$ cat src/rtl/lcd_responder.sv
// lcd_responder: models the host-facing side of an HD44780-style 2x16 character LCD.
// The host drives a slow, asynchronous rs/rw/en/data bus. This block synchronizes that
// bus, decodes commands and data transfers, and keeps a 32-byte display buffer that a
// scan engine reads through disp_addr/disp_char.
//
// Ports:
//   sys_clock, reset_n       clock and asynchronous active-low reset
//   lcd_rs, lcd_rw, lcd_en   host bus controls; a transfer completes on the falling edge of en
//   lcd_data_in              host write bus
//   lcd_data_out, lcd_data_oe read-return bus and its output enable
//   disp_addr, disp_char     scan port into the display buffer (combinational read)
//   ddram_addr               current address counter
//   busy                     busy flag
//   display_on               display-control D bit
//   overrun                  sticky flag: a write or data read arrived while busy
module lcd_responder #(
    parameter int unsigned BUSY_CYCLES  = 40,
    parameter int unsigned CLEAR_CYCLES = 1600
) (
    input  logic       sys_clock,
    input  logic       reset_n,
    input  logic       lcd_rs,
    input  logic       lcd_rw,
    input  logic       lcd_en,
    input  logic [7:0] lcd_data_in,
    output logic [7:0] lcd_data_out,
    output logic       lcd_data_oe,
    input  logic [4:0] disp_addr,
    output logic [7:0] disp_char,
    output logic [6:0] ddram_addr,
    output logic       busy,
    output logic       display_on,
    output logic       overrun
);

    localparam int unsigned MAX_CYCLES = (CLEAR_CYCLES > BUSY_CYCLES) ? CLEAR_CYCLES : BUSY_CYCLES;
    localparam int unsigned CNT_W      = $clog2(MAX_CYCLES + 1);
    localparam int unsigned BUF_DEPTH  = 32;
    localparam logic [7:0]  BLANK      = 8'h20;

    typedef enum logic {
        FILL_IDLE,
        FILL_RUN
    } fill_state_e;

    // Next address after one step. Line 1 runs 0x00..0x27 and line 2 runs 0x40..0x67;
    // stepping off the end of either line lands on the start of the other.
    function automatic logic [6:0] addr_step(input logic [6:0] a, input logic inc);
        if (inc) begin
            if (a == 7'h27)      return 7'h40;
            else if (a == 7'h67) return 7'h00;
            else                 return a + 7'd1;
        end else begin
            if (a == 7'h40)      return 7'h27;
            else if (a == 7'h00) return 7'h67;
            else                 return a - 7'd1;
        end
    endfunction

    // Maps a DDRAM address to {visible, buffer index}. Only the first 16 cells of
    // each line are backed by the buffer.
    function automatic logic [5:0] addr_map(input logic [6:0] a);
        if (a[6:4] == 3'b000)      return {1'b1, 1'b0, a[3:0]};
        else if (a[6:4] == 3'b100) return {1'b1, 1'b1, a[3:0]};
        else                       return 6'd0;
    endfunction

    // Host bus synchronizer; en_s3_q is kept only to detect the falling edge.
    logic       en_s1_q, en_s2_q, en_s3_q;
    logic       rs_s1_q, rs_s2_q;
    logic       rw_s1_q, rw_s2_q;
    logic [7:0] data_s1_q, data_s2_q;
    logic       oe_q;

    // Architectural state.
    logic [6:0]       addr_q, addr_d;
    logic             inc_q, inc_d;
    logic             disp_on_q, disp_on_d;
    logic             overrun_q, overrun_d;
    logic [CNT_W-1:0] cnt_q, cnt_d;
    logic             busy_q, busy_d;
    fill_state_e      fill_state_q, fill_state_d;
    logic [4:0]       fill_idx_q, fill_idx_d;
    logic [7:0]       buf_q [BUF_DEPTH];
    logic [7:0]       buf_d [BUF_DEPTH];

    logic       strobe;
    logic [5:0] cur_map;
    logic [7:0] rd_byte;

    assign strobe  = en_s3_q & ~en_s2_q;
    assign cur_map = addr_map(addr_q);
    assign rd_byte = cur_map[5] ? buf_q[cur_map[4:0]] : BLANK;

    // Synchronizer and output-enable register. oe_q tracks en_s2 & rw_s2 exactly.
    always_ff @(posedge sys_clock or negedge reset_n) begin
        if (!reset_n) begin
            en_s1_q   <= 1'b0;
            en_s2_q   <= 1'b0;
            en_s3_q   <= 1'b0;
            rs_s1_q   <= 1'b0;
            rs_s2_q   <= 1'b0;
            rw_s1_q   <= 1'b0;
            rw_s2_q   <= 1'b0;
            data_s1_q <= 8'h00;
            data_s2_q <= 8'h00;
            oe_q      <= 1'b0;
        end else begin
            en_s1_q   <= lcd_en;
            en_s2_q   <= en_s1_q;
            en_s3_q   <= en_s2_q;
            rs_s1_q   <= lcd_rs;
            rs_s2_q   <= rs_s1_q;
            rw_s1_q   <= lcd_rw;
            rw_s2_q   <= rw_s1_q;
            data_s1_q <= lcd_data_in;
            data_s2_q <= data_s1_q;
            oe_q      <= en_s1_q & rw_s1_q;
        end
    end

    // State register.
    always_ff @(posedge sys_clock or negedge reset_n) begin
        if (!reset_n) begin
            addr_q       <= 7'h00;
            inc_q        <= 1'b1;
            disp_on_q    <= 1'b0;
            overrun_q    <= 1'b0;
            cnt_q        <= '0;
            busy_q       <= 1'b0;
            fill_state_q <= FILL_IDLE;
            fill_idx_q   <= 5'd0;
            for (int i = 0; i < BUF_DEPTH; i++) begin
                buf_q[i] <= BLANK;
            end
        end else begin
            addr_q       <= addr_d;
            inc_q        <= inc_d;
            disp_on_q    <= disp_on_d;
            overrun_q    <= overrun_d;
            cnt_q        <= cnt_d;
            busy_q       <= busy_d;
            fill_state_q <= fill_state_d;
            fill_idx_q   <= fill_idx_d;
            buf_q        <= buf_d;
        end
    end

    // Next-state: clear fill, then transfer decode on the strobe cycle.
    always_comb begin
        addr_d       = addr_q;
        inc_d        = inc_q;
        disp_on_d    = disp_on_q;
        overrun_d    = overrun_q;
        cnt_d        = (cnt_q != '0) ? cnt_q - CNT_W'(1) : '0;
        fill_state_d = fill_state_q;
        fill_idx_d   = fill_idx_q;
        buf_d        = buf_q;

        // Clear fill blanks one entry per cycle; it always finishes inside the
        // busy window, so no accepted write can collide with it.
        if (fill_state_q == FILL_RUN) begin
            buf_d[fill_idx_q] = BLANK;
            fill_idx_d        = fill_idx_q + 5'd1;
            if (fill_idx_q == 5'd31) begin
                fill_state_d = FILL_IDLE;
            end
        end

        if (strobe) begin
            if (!rw_s2_q) begin
                if (busy_q) begin
                    overrun_d = 1'b1;
                end else if (!rs_s2_q) begin
                    cnt_d = CNT_W'(BUSY_CYCLES);
                    casez (data_s2_q)
                        8'b1???????: addr_d = data_s2_q[6:0];
                        8'b01??????,
                        8'b001?????: ;
                        8'b0001????: addr_d = addr_step(addr_q, data_s2_q[2]);
                        8'b00001???: disp_on_d = data_s2_q[2];
                        8'b000001??: inc_d = data_s2_q[1];
                        8'b0000001?: begin
                            addr_d = 7'h00;
                            cnt_d  = CNT_W'(CLEAR_CYCLES);
                        end
                        8'b00000001: begin
                            addr_d       = 7'h00;
                            inc_d        = 1'b1;
                            cnt_d        = CNT_W'(CLEAR_CYCLES);
                            fill_state_d = FILL_RUN;
                            fill_idx_d   = 5'd0;
                        end
                        default: ;
                    endcase
                end else begin
                    cnt_d = CNT_W'(BUSY_CYCLES);
                    if (cur_map[5]) begin
                        buf_d[cur_map[4:0]] = data_s2_q;
                    end
                    addr_d = addr_step(addr_q, inc_q);
                end
            end else if (rs_s2_q) begin
                // Data read: a busy read returns nothing and leaves the address alone.
                if (busy_q) begin
                    overrun_d = 1'b1;
                end else begin
                    addr_d = addr_step(addr_q, inc_q);
                end
            end
        end

        busy_d = (cnt_d != '0);
    end

    // Read-return mux; lcd_data_out is a fixed port name, so it stays a decode of
    // registered state rather than a register of its own.
    always_comb begin
        lcd_data_out = 8'h00;
        if (oe_q) begin
            if (!rs_s2_q)     lcd_data_out = {busy_q, addr_q};
            else if (!busy_q) lcd_data_out = rd_byte;
        end
    end

    assign lcd_data_oe = oe_q;
    assign disp_char   = buf_q[disp_addr];
    assign ddram_addr  = addr_q;
    assign busy        = busy_q;
    assign display_on  = disp_on_q;
    assign overrun     = overrun_q;

endmodule

$ cat config.mk
export PLATFORM = asap7
export DESIGN_NAME = lcd_responder
export DESIGN_NICKNAME = d
export VERILOG_FILES = /design/src/rtl/lcd_responder.sv
export SDC_FILE = /design/constraint.sdc
export NUM_CORES = 1
export LEC_CHECK = 0
export BUFFER_PORTS_ARGS = -buffer_cell BUFx2_ASAP7_75t_R
export CAP_MARGIN = 20
export CORE_MARGIN = 3
export CORE_UTILIZATION = 55
export CORNER = BC
export DETAILED_ROUTE_END_ITERATION = 6
export PLACE_DENSITY_LB_ADDON = 0.08
export SYNTH_ARGS = -nofsm -noshare
export SYNTH_HDL_FRONTEND = slang
export SYNTH_SLANG_ARGS = --single-unit
$ cat constraint.sdc
# times in ps, capacitances in fF
create_clock -name sys_clock -period 664 [get_ports sys_clock]
set_input_delay 66.4 -clock sys_clock [delete_from_list [all_inputs] [get_ports sys_clock]]
set_output_delay 66.4 -clock sys_clock [all_outputs]
set_load 1 [all_outputs]
; ---- After elaboration in Yosys (flattened, before gate mapping)
; Cells that the tools add are included.
; W data, S select, Z words.
[totals]
ff_bits = 308
inputBits = 18
out_inout_bits = 27
[op_classes]
add_sub_neg = 4
magnitude_cmp = 5
n_eq_ne = 11
n_mux = 58
bitwise_logic = 12
n_reduce_logical = 13
[op_table]
columns = operator, count
row1 = $mux W256, 6
row2 = $bwmux W256, 1
row3 = $and A224 B224 Y224, 1
row4 = $not A224 Y224, 1
row5 = $bmux W8 S5, 2
row6 = $demux W8 S5, 2
row7 = $mux W8, 10
row8 = $mux W7, 11
row9 = $mux W11, 6
row10 = $or A32 B32 Y32, 1
row11 = $mux W5, 6
row12 = $reduce_bool A11 Y1, 2
row13 = $pmux W7 S3, 1
row14 = $ge A6 B6 Y1 const B, 3
row15 = $not A5 Y6, 3
row16 = $eq A7 B7 Y1 const B, 2
row17 = $lt A6 B1 Y1 const B, 2
row18 = $mux W6, 2
row19 = $sub A11 B1 Y11 const B, 1
row20 = $mux W1, 10
row21 = $reduce_and A5 Y1, 2
row22 = $eq A8 B1 Y1 const B, 1
row23 = $add A7 B1 Y7 const B, 1
row24 = $eq A7 B1 Y1 const B, 1
row25 = other kinds (20), 25

; ---- Longest topological paths before layout
; Gate-level depths: netlist (run 1).
[depth]
depth_word = 14
depth_mapped = 10
depth_no_buf = 7

; ---- Worst setup path after synthesis (run 1)
; No wires, ideal clock.
[synth_timing]
path_type = input -> output
start = in disp_addr[1]
end = out disp_char[4]
arrival_ps = 237.1
path_slack_ps = 360.5
cell_stages = 9
path_buffers = 4
path_cell_list = BUFx2 BUFx3 BUFx2 BUFx2 OA211x2 OA21x2 AO21x1 AO21x1 OA21x2
[synth_between]
elab_chain_len = 4
[synth_lines]
columns = element, line
row1 = "start, declared", 28  ; input logic [4:0] disp_addr,
row2 = $not A5 Y6 (implied by the code), 227  ; assign disp_char = buf_q[disp_addr];
row3 = $bmux W8 S5, 227
row4 = $mux W8 (implied by the code) (2 in a row), 227
row5 = "end, declared", 29  ; output logic [7:0] disp_char,
; No other way between the ends. The select of a mux whose other input is x is not followed.

; ---- Worst setup path after layout (run 1)
[layout_timing]
start = reg addr_q[4], in the netlist ddram_addr[4]
end = out lcd_data_out[5]
[layout_between]
elab_chain_len = 11
[layout_lines]
columns = element, line
row1 = "start, declared", 76  ; logic [6:0] addr_q, addr_d;
row2 = "start signal, assigned", 137  ; addr_q <= addr_d;
row3 = $eq A3 B3 Y1, 64  ; else if (a[6:4] == 3'b100) return {1'b1, 1'b1, a[3:0]};
row4 = $mux W6, 64
row5 = $mux W6 (*), 63  ; if (a[6:4] == 3'b000) return {1'b1, 1'b0, a[3:0]};
row6 = $not A5 Y6 (implied by the code), 93  ; assign rd_byte = cur_map[5] ? buf_q[cur_map[4:0]] : BLANK;
row7 = $bmux W8 S5, 93
row8 = $mux W8 (implied by the code) (2 in a row), 93
row9 = $mux W8 (*), 93
row10 = $mux W8 (*), 222  ; else if (!busy_q) lcd_data_out = rd_byte;
row11 = $mux W8 (*), 221  ; if (!rs_s2_q) lcd_data_out = {busy_q, addr_q};
row12 = $mux W8 (*), 220  ; if (oe_q) begin
row13 = "end, declared", 26  ; output logic [7:0] lcd_data_out,
; Every way passes the cells marked *; elsewhere a longest branch is shown, timed or not. The select of a mux whose other input is x is not followed.

==> impl_metrics.ini, run 1 <==
[power]
p_sw_uw = 946.4
seqPwrFrac_pct = 23.3
finalPower_uw = 2216
power_frac_comb_pct = 51.4
switching_share_pct = 42.72
clock_power_share_pct = 25.3
cell_internal_pwr_uw = 1269
vdd_drop_max_uv = 2754
power.density_mw_per_mm2 = 7092
total_leakage_power_uw = 0.1625

[yosys]
netlist.area_leader.share_pct = 39.48
synth_comb_area_leader = compound AO/OA/AOI/OAI gates
ys.warnings.count = 1
syn_inst = 2246
synth-simple-area-share_pct = 24.80
synth_flop_cell = DFFASRHQNx1
synth_area_leader_cell = DFFASRHQNx1
synth_xor_xnor_area_share_pct = 0.7591
synth_compound_area_share_pct = 26.76
synthAdderAreaFrac_pct = 0
avgSynthCellArea_um2 = 0.1317
synth-seq-area-share_pct = 39.48
ys_ff_latch = 308
synth.area.top_cells = DFFASRHQNx1, OR3x1, OAI21x1, OA211x2, AO21x1
async_flop_share_pct = 100.0
ys_types = 48
synth.cell_area_um2 = 295.8

[layout]
syn2layout_area_growth_pct = 5.625
num_antenna_cells = 0
final_cells = 2635
drive_above_1_share_pct = 20.39
finish.utilization_pct = 59.60
nets = 2473

[placed_design]
hpwl_um = 6152
place_inst = 2591
port_buffers = 44
place_congestion = 0.6432

[clocking]
cts-buffers-inserted = 18
root_buffer = BUFx8
cts_setup_buffers = 0
htreeDepth = 1
clockBufferDepth = 3
numClockSinks = 308
clock_latency_ps = 71
cts_tree = done
path_clk_slew_ps = 19

[worst_hold_path]
hold_class = in -> reg

[sta]
rsz0062_at_grt = false
setup_tns_ps = 0
period_share_pct = 78.67
fin_crit_ps = 522.4
relSlewSlack_pct = 2.111
final_hold_viol_count = 0
finalSetupViolations = 0
fin_hold_ws_ps = 4.203
slew_violations = 0
tightest_slew_ps = 313.2
max_freq_mhz = 1914
skew_ps = 8.105

[route]
ant_nets = 0
vias_per_cell = 9.067
drtPass1Iterations = 4
first_iter_violations = 668
vias = 23890
wire_per_inst_um = 3.392
drc = 0
wirelength_um = 8937

[floorplanning]
die_height_um = 29.19
design.core.area_um2 = 524.2
ios = 45
rows = 84
start_util_pct = 56.43
die_w_um = 29.19
die_area_um2 = 852.0

[global_routing]
grt.overflow.total = 0
top_usage_layer = M2
gr-usage-m3_pct = 25.08
grt_start_max_net_pins = 99
grtUsagem2_pct = 26.15
track_usage_pct = 11.91
grt_pass1_vias = 20200
grt_pass1_wl_um = 12690
use_m4_pct = 3.480

[critical_path]
crit_type = reg -> out
path_delay_family = simple AND/OR/NAND/NOR gates
cp_max_fo = 48
crit_chain = AND2x4, AND2x2, AO21x1, AO221x1, AND4x1, OR5x1, OAI21x1, BUFx2
slowest_delay_ps = 112
critical_path_arrival_ps = 456
timing.critical_path.buf_inv = 1
setup.worst_path.end_class = output pin
slowest_stage = DFFASRHQNx1
start_kind = flop
cp.required_ps = 598

[status]
status = finished clean

[flow_run]
maxCapViolations = 0
[synthesized netlist by cell type (all sizes together), types with 3 or more instances]
| cell type | number |
|---|---|
| NOR2 | 54 |
| OR5 | 3 |
| AOI21 | 13 |
| AND5 | 4 |
| OR3 | 347 |
| XNOR2 | 12 |
| AO21 | 172 |
| NAND2 | 148 |
| AND2 | 110 |
| OR2 | 21 |
| OR4 | 18 |
| INV | 200 |
| OAI22 | 5 |
| OA211 | 146 |
| AO22 | 4 |
| OA21 | 70 |
| AOI221 | 3 |
| OA22 | 7 |
| AND4 | 23 |
| DFFASRHQN | 308 |
| AND3 | 92 |
| AOI211 | 10 |
| AO32 | 33 |
| AO221 | 31 |
| BUF | 193 |
| OAI21 | 212 |
[cell families after synthesis]
kind of cell | after synthesis
other | 1
DFF | 308
and+or+nand+nor | 821
xor gates and xnor gates | 14
AOI/OAI and AO/OA | 709
buffers and inverters | 393
[path summary, 6_finish.rpt]
check	slack, ps	endpoint	from	depth (start not counted)
max	142	lcd_data_out[5]	ddram_addr[4]	8
min	4	data_s1_q[1]	lcd_data_in[1]	2
max reg2reg	281	buf_q[73]	ddram_addr[4]	6
min reg2reg	29	data_s2_q[0]	data_s1_q[0]	1
max in group asynchronous	423	buf_q[205]	reset_n	3
min in group asynchronous	9	buf_q[15]	reset_n	2
[stage by stage]
| step | area, um^2 | worst slack (ps) |
|---|---|---|
| after floorplan | 309.2 | 360.5 |
| after global placement | 304.1 | 239.4 |
| after detailed placement | 304.1 | 238.2 |
| after CTS | 312.3 | 162.1 |
| after global routing | 312.4 | 141.7 |
| final | 312.4 | 141.6 |
[final cells by class]
cell class	instances	area, um^2
repair buffers	75	6.211
multi-input cells	1544	154.7
well taps	168	4.899
inverters	200	8.879
flip-flops and latches	308	116.8
clock inverters	8	0.8456
fillers	2830	211.8
clock buffers	24	6.605
tie cells	308	13.47
[cell usage in the layout (no fill, tap or decap), types with 10 or more instances in the layout]
cell type      n
NOR2x1        54
OA21x2        70
INVx1        195
AOI211x1      10
AND4x1        19
OA211x2      146
AND2x2       108
XNOR2x2       12
OAI21x1      212
NAND2x1      146
OR3x1        345
AO21x2        10
AOI21x1       13
OR2x2         18
AND3x1        91
BUFx16f       16
AO21x1       162
OR4x1         16
BUFx2         55
BUFx3         13
TIEHIx1      308
AO32x1        33
AO221x1       31
DFFASRHQNx1  308
[layer usage]
layer / vias up / routed length (um)
M7: - / 16
M6: 4 / 10
M5: 18 / 312
M4: 250 / 1315
M3: 2356 / 4482
M2: 13240 / 2800
M1: 8026 / -
[registers in the layout (all words and copies together) (netlist names), 5 cells and up]
signal      flops
cnt_q          11
fill_idx_q      5
data_s1_q       8
buf_q         256
data_s2_q       8
ddram_addr      7
[timing repair]
item                                   in CTS  in global routing
gates resized for setup                     0                  0
endpoints found under the hold margin      11                  1
hold buffers                               11                  1
[power by group through the flow]
stage               Combinational (uW)  Sequential (uW)  Clock (uW)
floorplan                         1010              486           0
global placement                  1100              524           0
detailed placement                1100              524           0
CTS                               1100              514         560
global route                      1160              516         580
finish                            1140              515         561
Note: power is estimated with default switching activity, not from simulation.
==> run 2, diff against run 1 <==
Clock period 664 ps to 500 ps, I/O delays scaled along.
==> run 2 against run 1 <==
Effect of this change: non-clock buffer count grew 31; clock-buffer cell count fell by 1; core utilization rose by 0.51 points; critical endpoint unchanged; register-to-register slack got worse by 160 ps; sequential power rose by 30%; final area is 0.86% higher.
==> impl_metrics.ini, run 2 (synthesis results as in run 1) <==
[sta]
setup_tns_ps = 0
skew_ps = 6.838
final_hold_viol_count = 0
slew_violations = 0
tightest_slew_ps = 225.1
rsz0062_at_grt = false
max_freq_mhz = 2026
fin_crit_ps = 493.6
relSlewSlack_pct = 29.66
finalSetupViolations = 0
period_share_pct = 98.71

[power]
vdd_drop_max_uv = 5672
clock_power_share_pct = 25.3
total_leakage_power_uw = 0.1643
p_sw_uw = 1239
power_frac_comb_pct = 51.8
power.density_mw_per_mm2 = 9274
switching_share_pct = 42.39
seqPwrFrac_pct = 23.0
cell_internal_pwr_uw = 1683

[layout]
syn2layout_area_growth_pct = 6.536
num_antenna_cells = 0
layout_common_cells = OR3x1, DFFASRHQNx1, TIEHIx1
reg_top3 = buf_q (256), cnt_q (11)
top_register = buf_q
final_common_cell = OR3x1
fillCellCount = 2836
nets = 2504
design_area_um2 = 315.1
largest_reg_flops = 256
drive_above_1_share_pct = 21.38

[global_routing]
grtUsagem2_pct = 26.49
track_usage_pct = 11.94
grt_start_max_net_pins = 93
grt_pass1_wl_um = 12740
top_usage_layer = M2
grt_pass1_vias = 20090
use_m4_pct = 3.310
grt.overflow.total = 0
gr-usage-m3_pct = 25.29

[critical_path]
worst-path-stages = 8
r2r_setup_slack_ps = 122
rr_worst_depth = 6
startpoint = ddram_addr[2]
path_delay_family = simple AND/OR/NAND/NOR gates
slowest_delay_ps = 100
endpoint = lcd_data_out[5]
crit_type = reg -> out
cp_max_fo = 48
slowest_stage = DFFASRHQNx1
timing.critical_path.buf_inv = 2
timing.rr.end = buf_q[237]
cp.required_ps = 450
crit_chain = INVx4, AND2x2, AO21x1, AO221x1, AND4x1, OR5x1, OAI21x1, BUFx2
start_kind = flop
critical_path_arrival_ps = 444
timing.rr.start = ddram_addr[2]
setup.worst_path.end_class = output pin

[clocking]
clock_latency_ps = 70
root_buffer = BUFx8
post_cts_resized = 0
cts_setup_buffers = 0
cts-buffers-inserted = 18
htreeDepth = 1
cts_tree = done
numClockSinks = 308
path_clk_slew_ps = 16
clockBufferDepth = 3

[route]
drc = 0
drtPass1Iterations = 4
wire_per_inst_um = 3.362
ant_nets = 0
vias_per_cell = 9.045
vias = 24120
wirelength_um = 8963
first_iter_violations = 795

[worst_hold_path]
hold_class = in -> reg
hold_start = lcd_data_in[2]

[placed_design]
placed_cell_area_um2 = 305.0
hpwl_um = 6191
port_buffers = 44
place_congestion = 0.6491

[floorplanning]
design.core.area_um2 = 524.2
ios = 45
rows = 84
die_height_um = 29.19
die_area_um2 = 852.0
start_util_pct = 56.43
die_w_um = 29.19

[status]
status = finished clean

[flow_run]
maxCapViolations = 0
run 2: cell types whose count changed in the layout (fill, tap and decap cells not counted), sizes merged:
cell and delta:
CKINVDC +1, BUF +30
run 2: how the worst min path moves through the flow:
stage          slack [ps]            to  cells past startpoint
3_3_place_gp           31       rs_s2_q                      1
6_report                3  data_s1_q[2]                      3
4_1_cts              0.03  data_s1_q[2]                      3
2_1_floorplan          24    buf_q[101]                      0
3_5_place_dp           32       rs_s2_q                      1
5_1_grt               0.5  data_s1_q[2]                      3
run 2: power groups by stage:
stage	Clock, uW	Combinational (uW)	Sequential, uW
global placement	0	1450	683
CTS	737	1470	671
finish	738	1510	672
floorplan	0	1340	646
detailed placement	0	1460	684
global route	760	1540	673
run 2: stage by stage:
stage / util (%) / cells / total power (uW) / worst slack [ps] / hold slack, ps
after floorplan: - / 2553 / 1983 / 229.3 / 24.21
after global placement: 58.18 / 2599 / 2138 / 94.50 / 31.04
after detailed placement: 58.18 / 2599 / 2144 / 89.89 / 31.53
after CTS: 60.11 / 2666 / 2878 / 13.12 / 0.02678
after global routing: 60.11 / 2666 / 2971 / 0.3909 / 0.4900
final: 60.11 / 2666 / 2922 / 6.443 / 2.998
run 2: tightest hold or removal path: cells and delay by family:
family / cells / cell delay, ps
buf+inv: 3 / 34
run 2: area by class of cell:
type / instances / area, um^2 / share of cell area, %
multi-input combinational: 1544 / 154.7 / 49.11
clock buffer: 23 / 6.590 / 2.091
tie: 308 / 13.47 / 4.275
tap: 168 / 4.899 / 1.555
inverter: 200 / 8.879 / 2.818
timing repair buffer: 106 / 8.763 / 2.781
sequential: 308 / 116.8 / 37.05
clock inverter: 9 / 1.006 / 0.3193
run 2: per-layer routing:
| metal | wire [um] | vias up | share of wire [%] |
|---|---|---|---|
| M7 | 0 | - | 0 |
| M6 | 6 | 0 | 0.067 |
| M5 | 306 | 6 | 3.4 |
| M4 | 1338 | 224 | 15 |
| M3 | 4546 | 2350 | 51 |
| M2 | 2765 | 13450 | 31 |
| M1 | - | 8088 | - |
run 2: timing repair:
action	4_1_cts	5_1_grt
setup endpoints to repair	0	0
endpoints found under the hold margin	52	0
hold buffers	35	0
==> run 3, diff against run 2 <==
Settings changed: PLACE_DENSITY_LB_ADDON 0.08 to 0.25.
==> run 3 against run 2 <==
Effect of this change: power fell by 0.30%; wire length fell by 2.4%; critical path depth rose by 1; cell count barely moved; hold slack got worse by 0.57 ps; via count fell by 0.13%; final area did not move; non-clock buffer count rose by 3.
==> impl_metrics.ini, run 3 (synthesis results as in run 1) <==
[route]
ant_nets = 0
drtPass1Iterations = 6
vias_per_cell = 9.027
wirelength_um = 8751
first_iter_violations = 915
vias = 24080
drc = 0
wire_per_inst_um = 3.280

[layout]
reg_top3 = buf_q (256), cnt_q (11)
final_common_cell = OR3x1
layout_common_cells = OR3x1, DFFASRHQNx1, TIEHIx1
finish.utilization_pct = 60.11
num_antenna_cells = 0
drive_above_1_share_pct = 21.44
nets = 2507
largest_reg_flops = 256
top_register = buf_q
syn2layout_area_growth_pct = 6.536

[floorplanning]
rows = 84
start_util_pct = 56.43
die_height_um = 29.19
die_area_um2 = 852.0
design.core.area_um2 = 524.2
ios = 45
die_w_um = 29.19

[global_routing]
grt.overflow.total = 0
track_usage_pct = 11.70
grt_pass1_wl_um = 12610
grt_start_max_net_pins = 84
grt_pass1_vias = 20420

[placed_design]
place_congestion = 0.6558
port_buffers = 44
hpwl_um = 6029

[power]
vdd_drop_max_uv = 4805
power.density_mw_per_mm2 = 9246
total_leakage_power_uw = 0.1644

[clocking]
clockBufferDepth = 3
htreeDepth = 1
clock_latency_ps = 72
root_buffer = BUFx8
numClockSinks = 308
cts-buffers-inserted = 18
path_clk_slew_ps = 14
cts_setup_buffers = 0
cts_tree = done

[critical_path]
critical_path_arrival_ps = 404
cp_max_fo = 36
startpoint = ddram_addr[2]
timing.rr.start = ddram_addr[0]
start_kind = flop
setup.worst_path.end_class = output pin
crit_type = reg -> out
cp.required_ps = 450

[sta]
period_share_pct = 90.90
finalSetupViolations = 0
slew_violations = 0
setup_tns_ps = 0
final_hold_viol_count = 0
tightest_slew_ps = 230.5
skew_ps = 9.332
rsz0062_at_grt = false
relSlewSlack_pct = 27.98
max_freq_mhz = 2200
fin_crit_ps = 454.5

[worst_hold_path]
hold_start = lcd_data_in[0]
hold_class = in -> reg

[status]
status = finished clean

[flow_run]
maxCapViolations = 0
## run 3: cell types whose count changed in the layout (fill, tap and decap cells not counted), sizes merged
cell / previous run / this run
BUF: 129 / 136
INV: 208 / 204
CKINVDC: 1 / 0
## run 3: worst max-delay path, stage by stage (launching register included)
cell,delay (ps)
DFFASRHQNx1,83
INVx4,13
BUFx3,42
NAND2x1,47
AND2x2,30
OR3x1,20
OA211x2,25
OR4x1,27
AOI221x1,19
BUFx2,19
## run 3: timing repair
action                    in CTS  in global routing
gates resized for setup        0                  0
hold endpoints to repair      57                  0
hold buffers                  35                  0
## run 3: worst paths after layout
| kind | depth (start not counted) | end | slack, ps |
|---|---|---|---|
| worst max register to register | 8 | buf_q[71] | 145 |
| min in group asynchronous | 3 | buf_q[35] | 10 |
| worst min-delay path | 3 | data_s1_q[0] | 2 |
| worst max-delay path | 9 | lcd_data_out[3] | 46 |
| max in group asynchronous | 4 | buf_q[157] | 335 |
| worst min register to register | 1 | data_s2_q[1] | 31 |
## run 3: metal layers
layer	track usage, %	vias to the layer above	wire length, um	part of all wire (%)
M7	0	-	0	0
M3	24.10	2716	4303	49
M1	-	8093	-	-
M2	25.80	13010	2541	29
M5	2.461	18	309	3.5
M6	0	0	25	0.29
M4	4.453	244	1570	18
## run 3: area by class of cell
type | instances | area [um^2]
Timing Repair Buffer | 109 | 8.908
Multi-Input combinational cell | 1544 | 154.7
Tap cell | 168 | 4.899
Clock buffer | 27 | 7.130
Fill cell | 2723 | 209.1
Clock inverter | 4 | 0.3208
Inverter | 200 | 8.879
Sequential cell | 308 | 116.8
Tie cell | 308 | 13.47
## run 3: per-stage QoR
step	cells	power, uW	worst slack (ps)	hold WS, ps	instance area [um^2]
finish	2668	2913	45.52	2.433	315.1
global route	2668	2970	41.46	0.3247	315.1
CTS	2668	2871	56.30	0.02338	315.1
detailed placement	2602	2131	129.0	31.30	305.1
global placement	2602	2121	132.2	30.98	305.1
floorplan	2553	1983	229.3	24.21	309.2
## run 3: report_power, final
group / leakage (uW) / switching [uW] / total, uW / internal (uW)
Clock: 0.00724 / 341 / 743 / 402
Sequential: 0.0313 / 64.8 / 662 / 597
Combinational: 0.126 / 809 / 1510 / 699
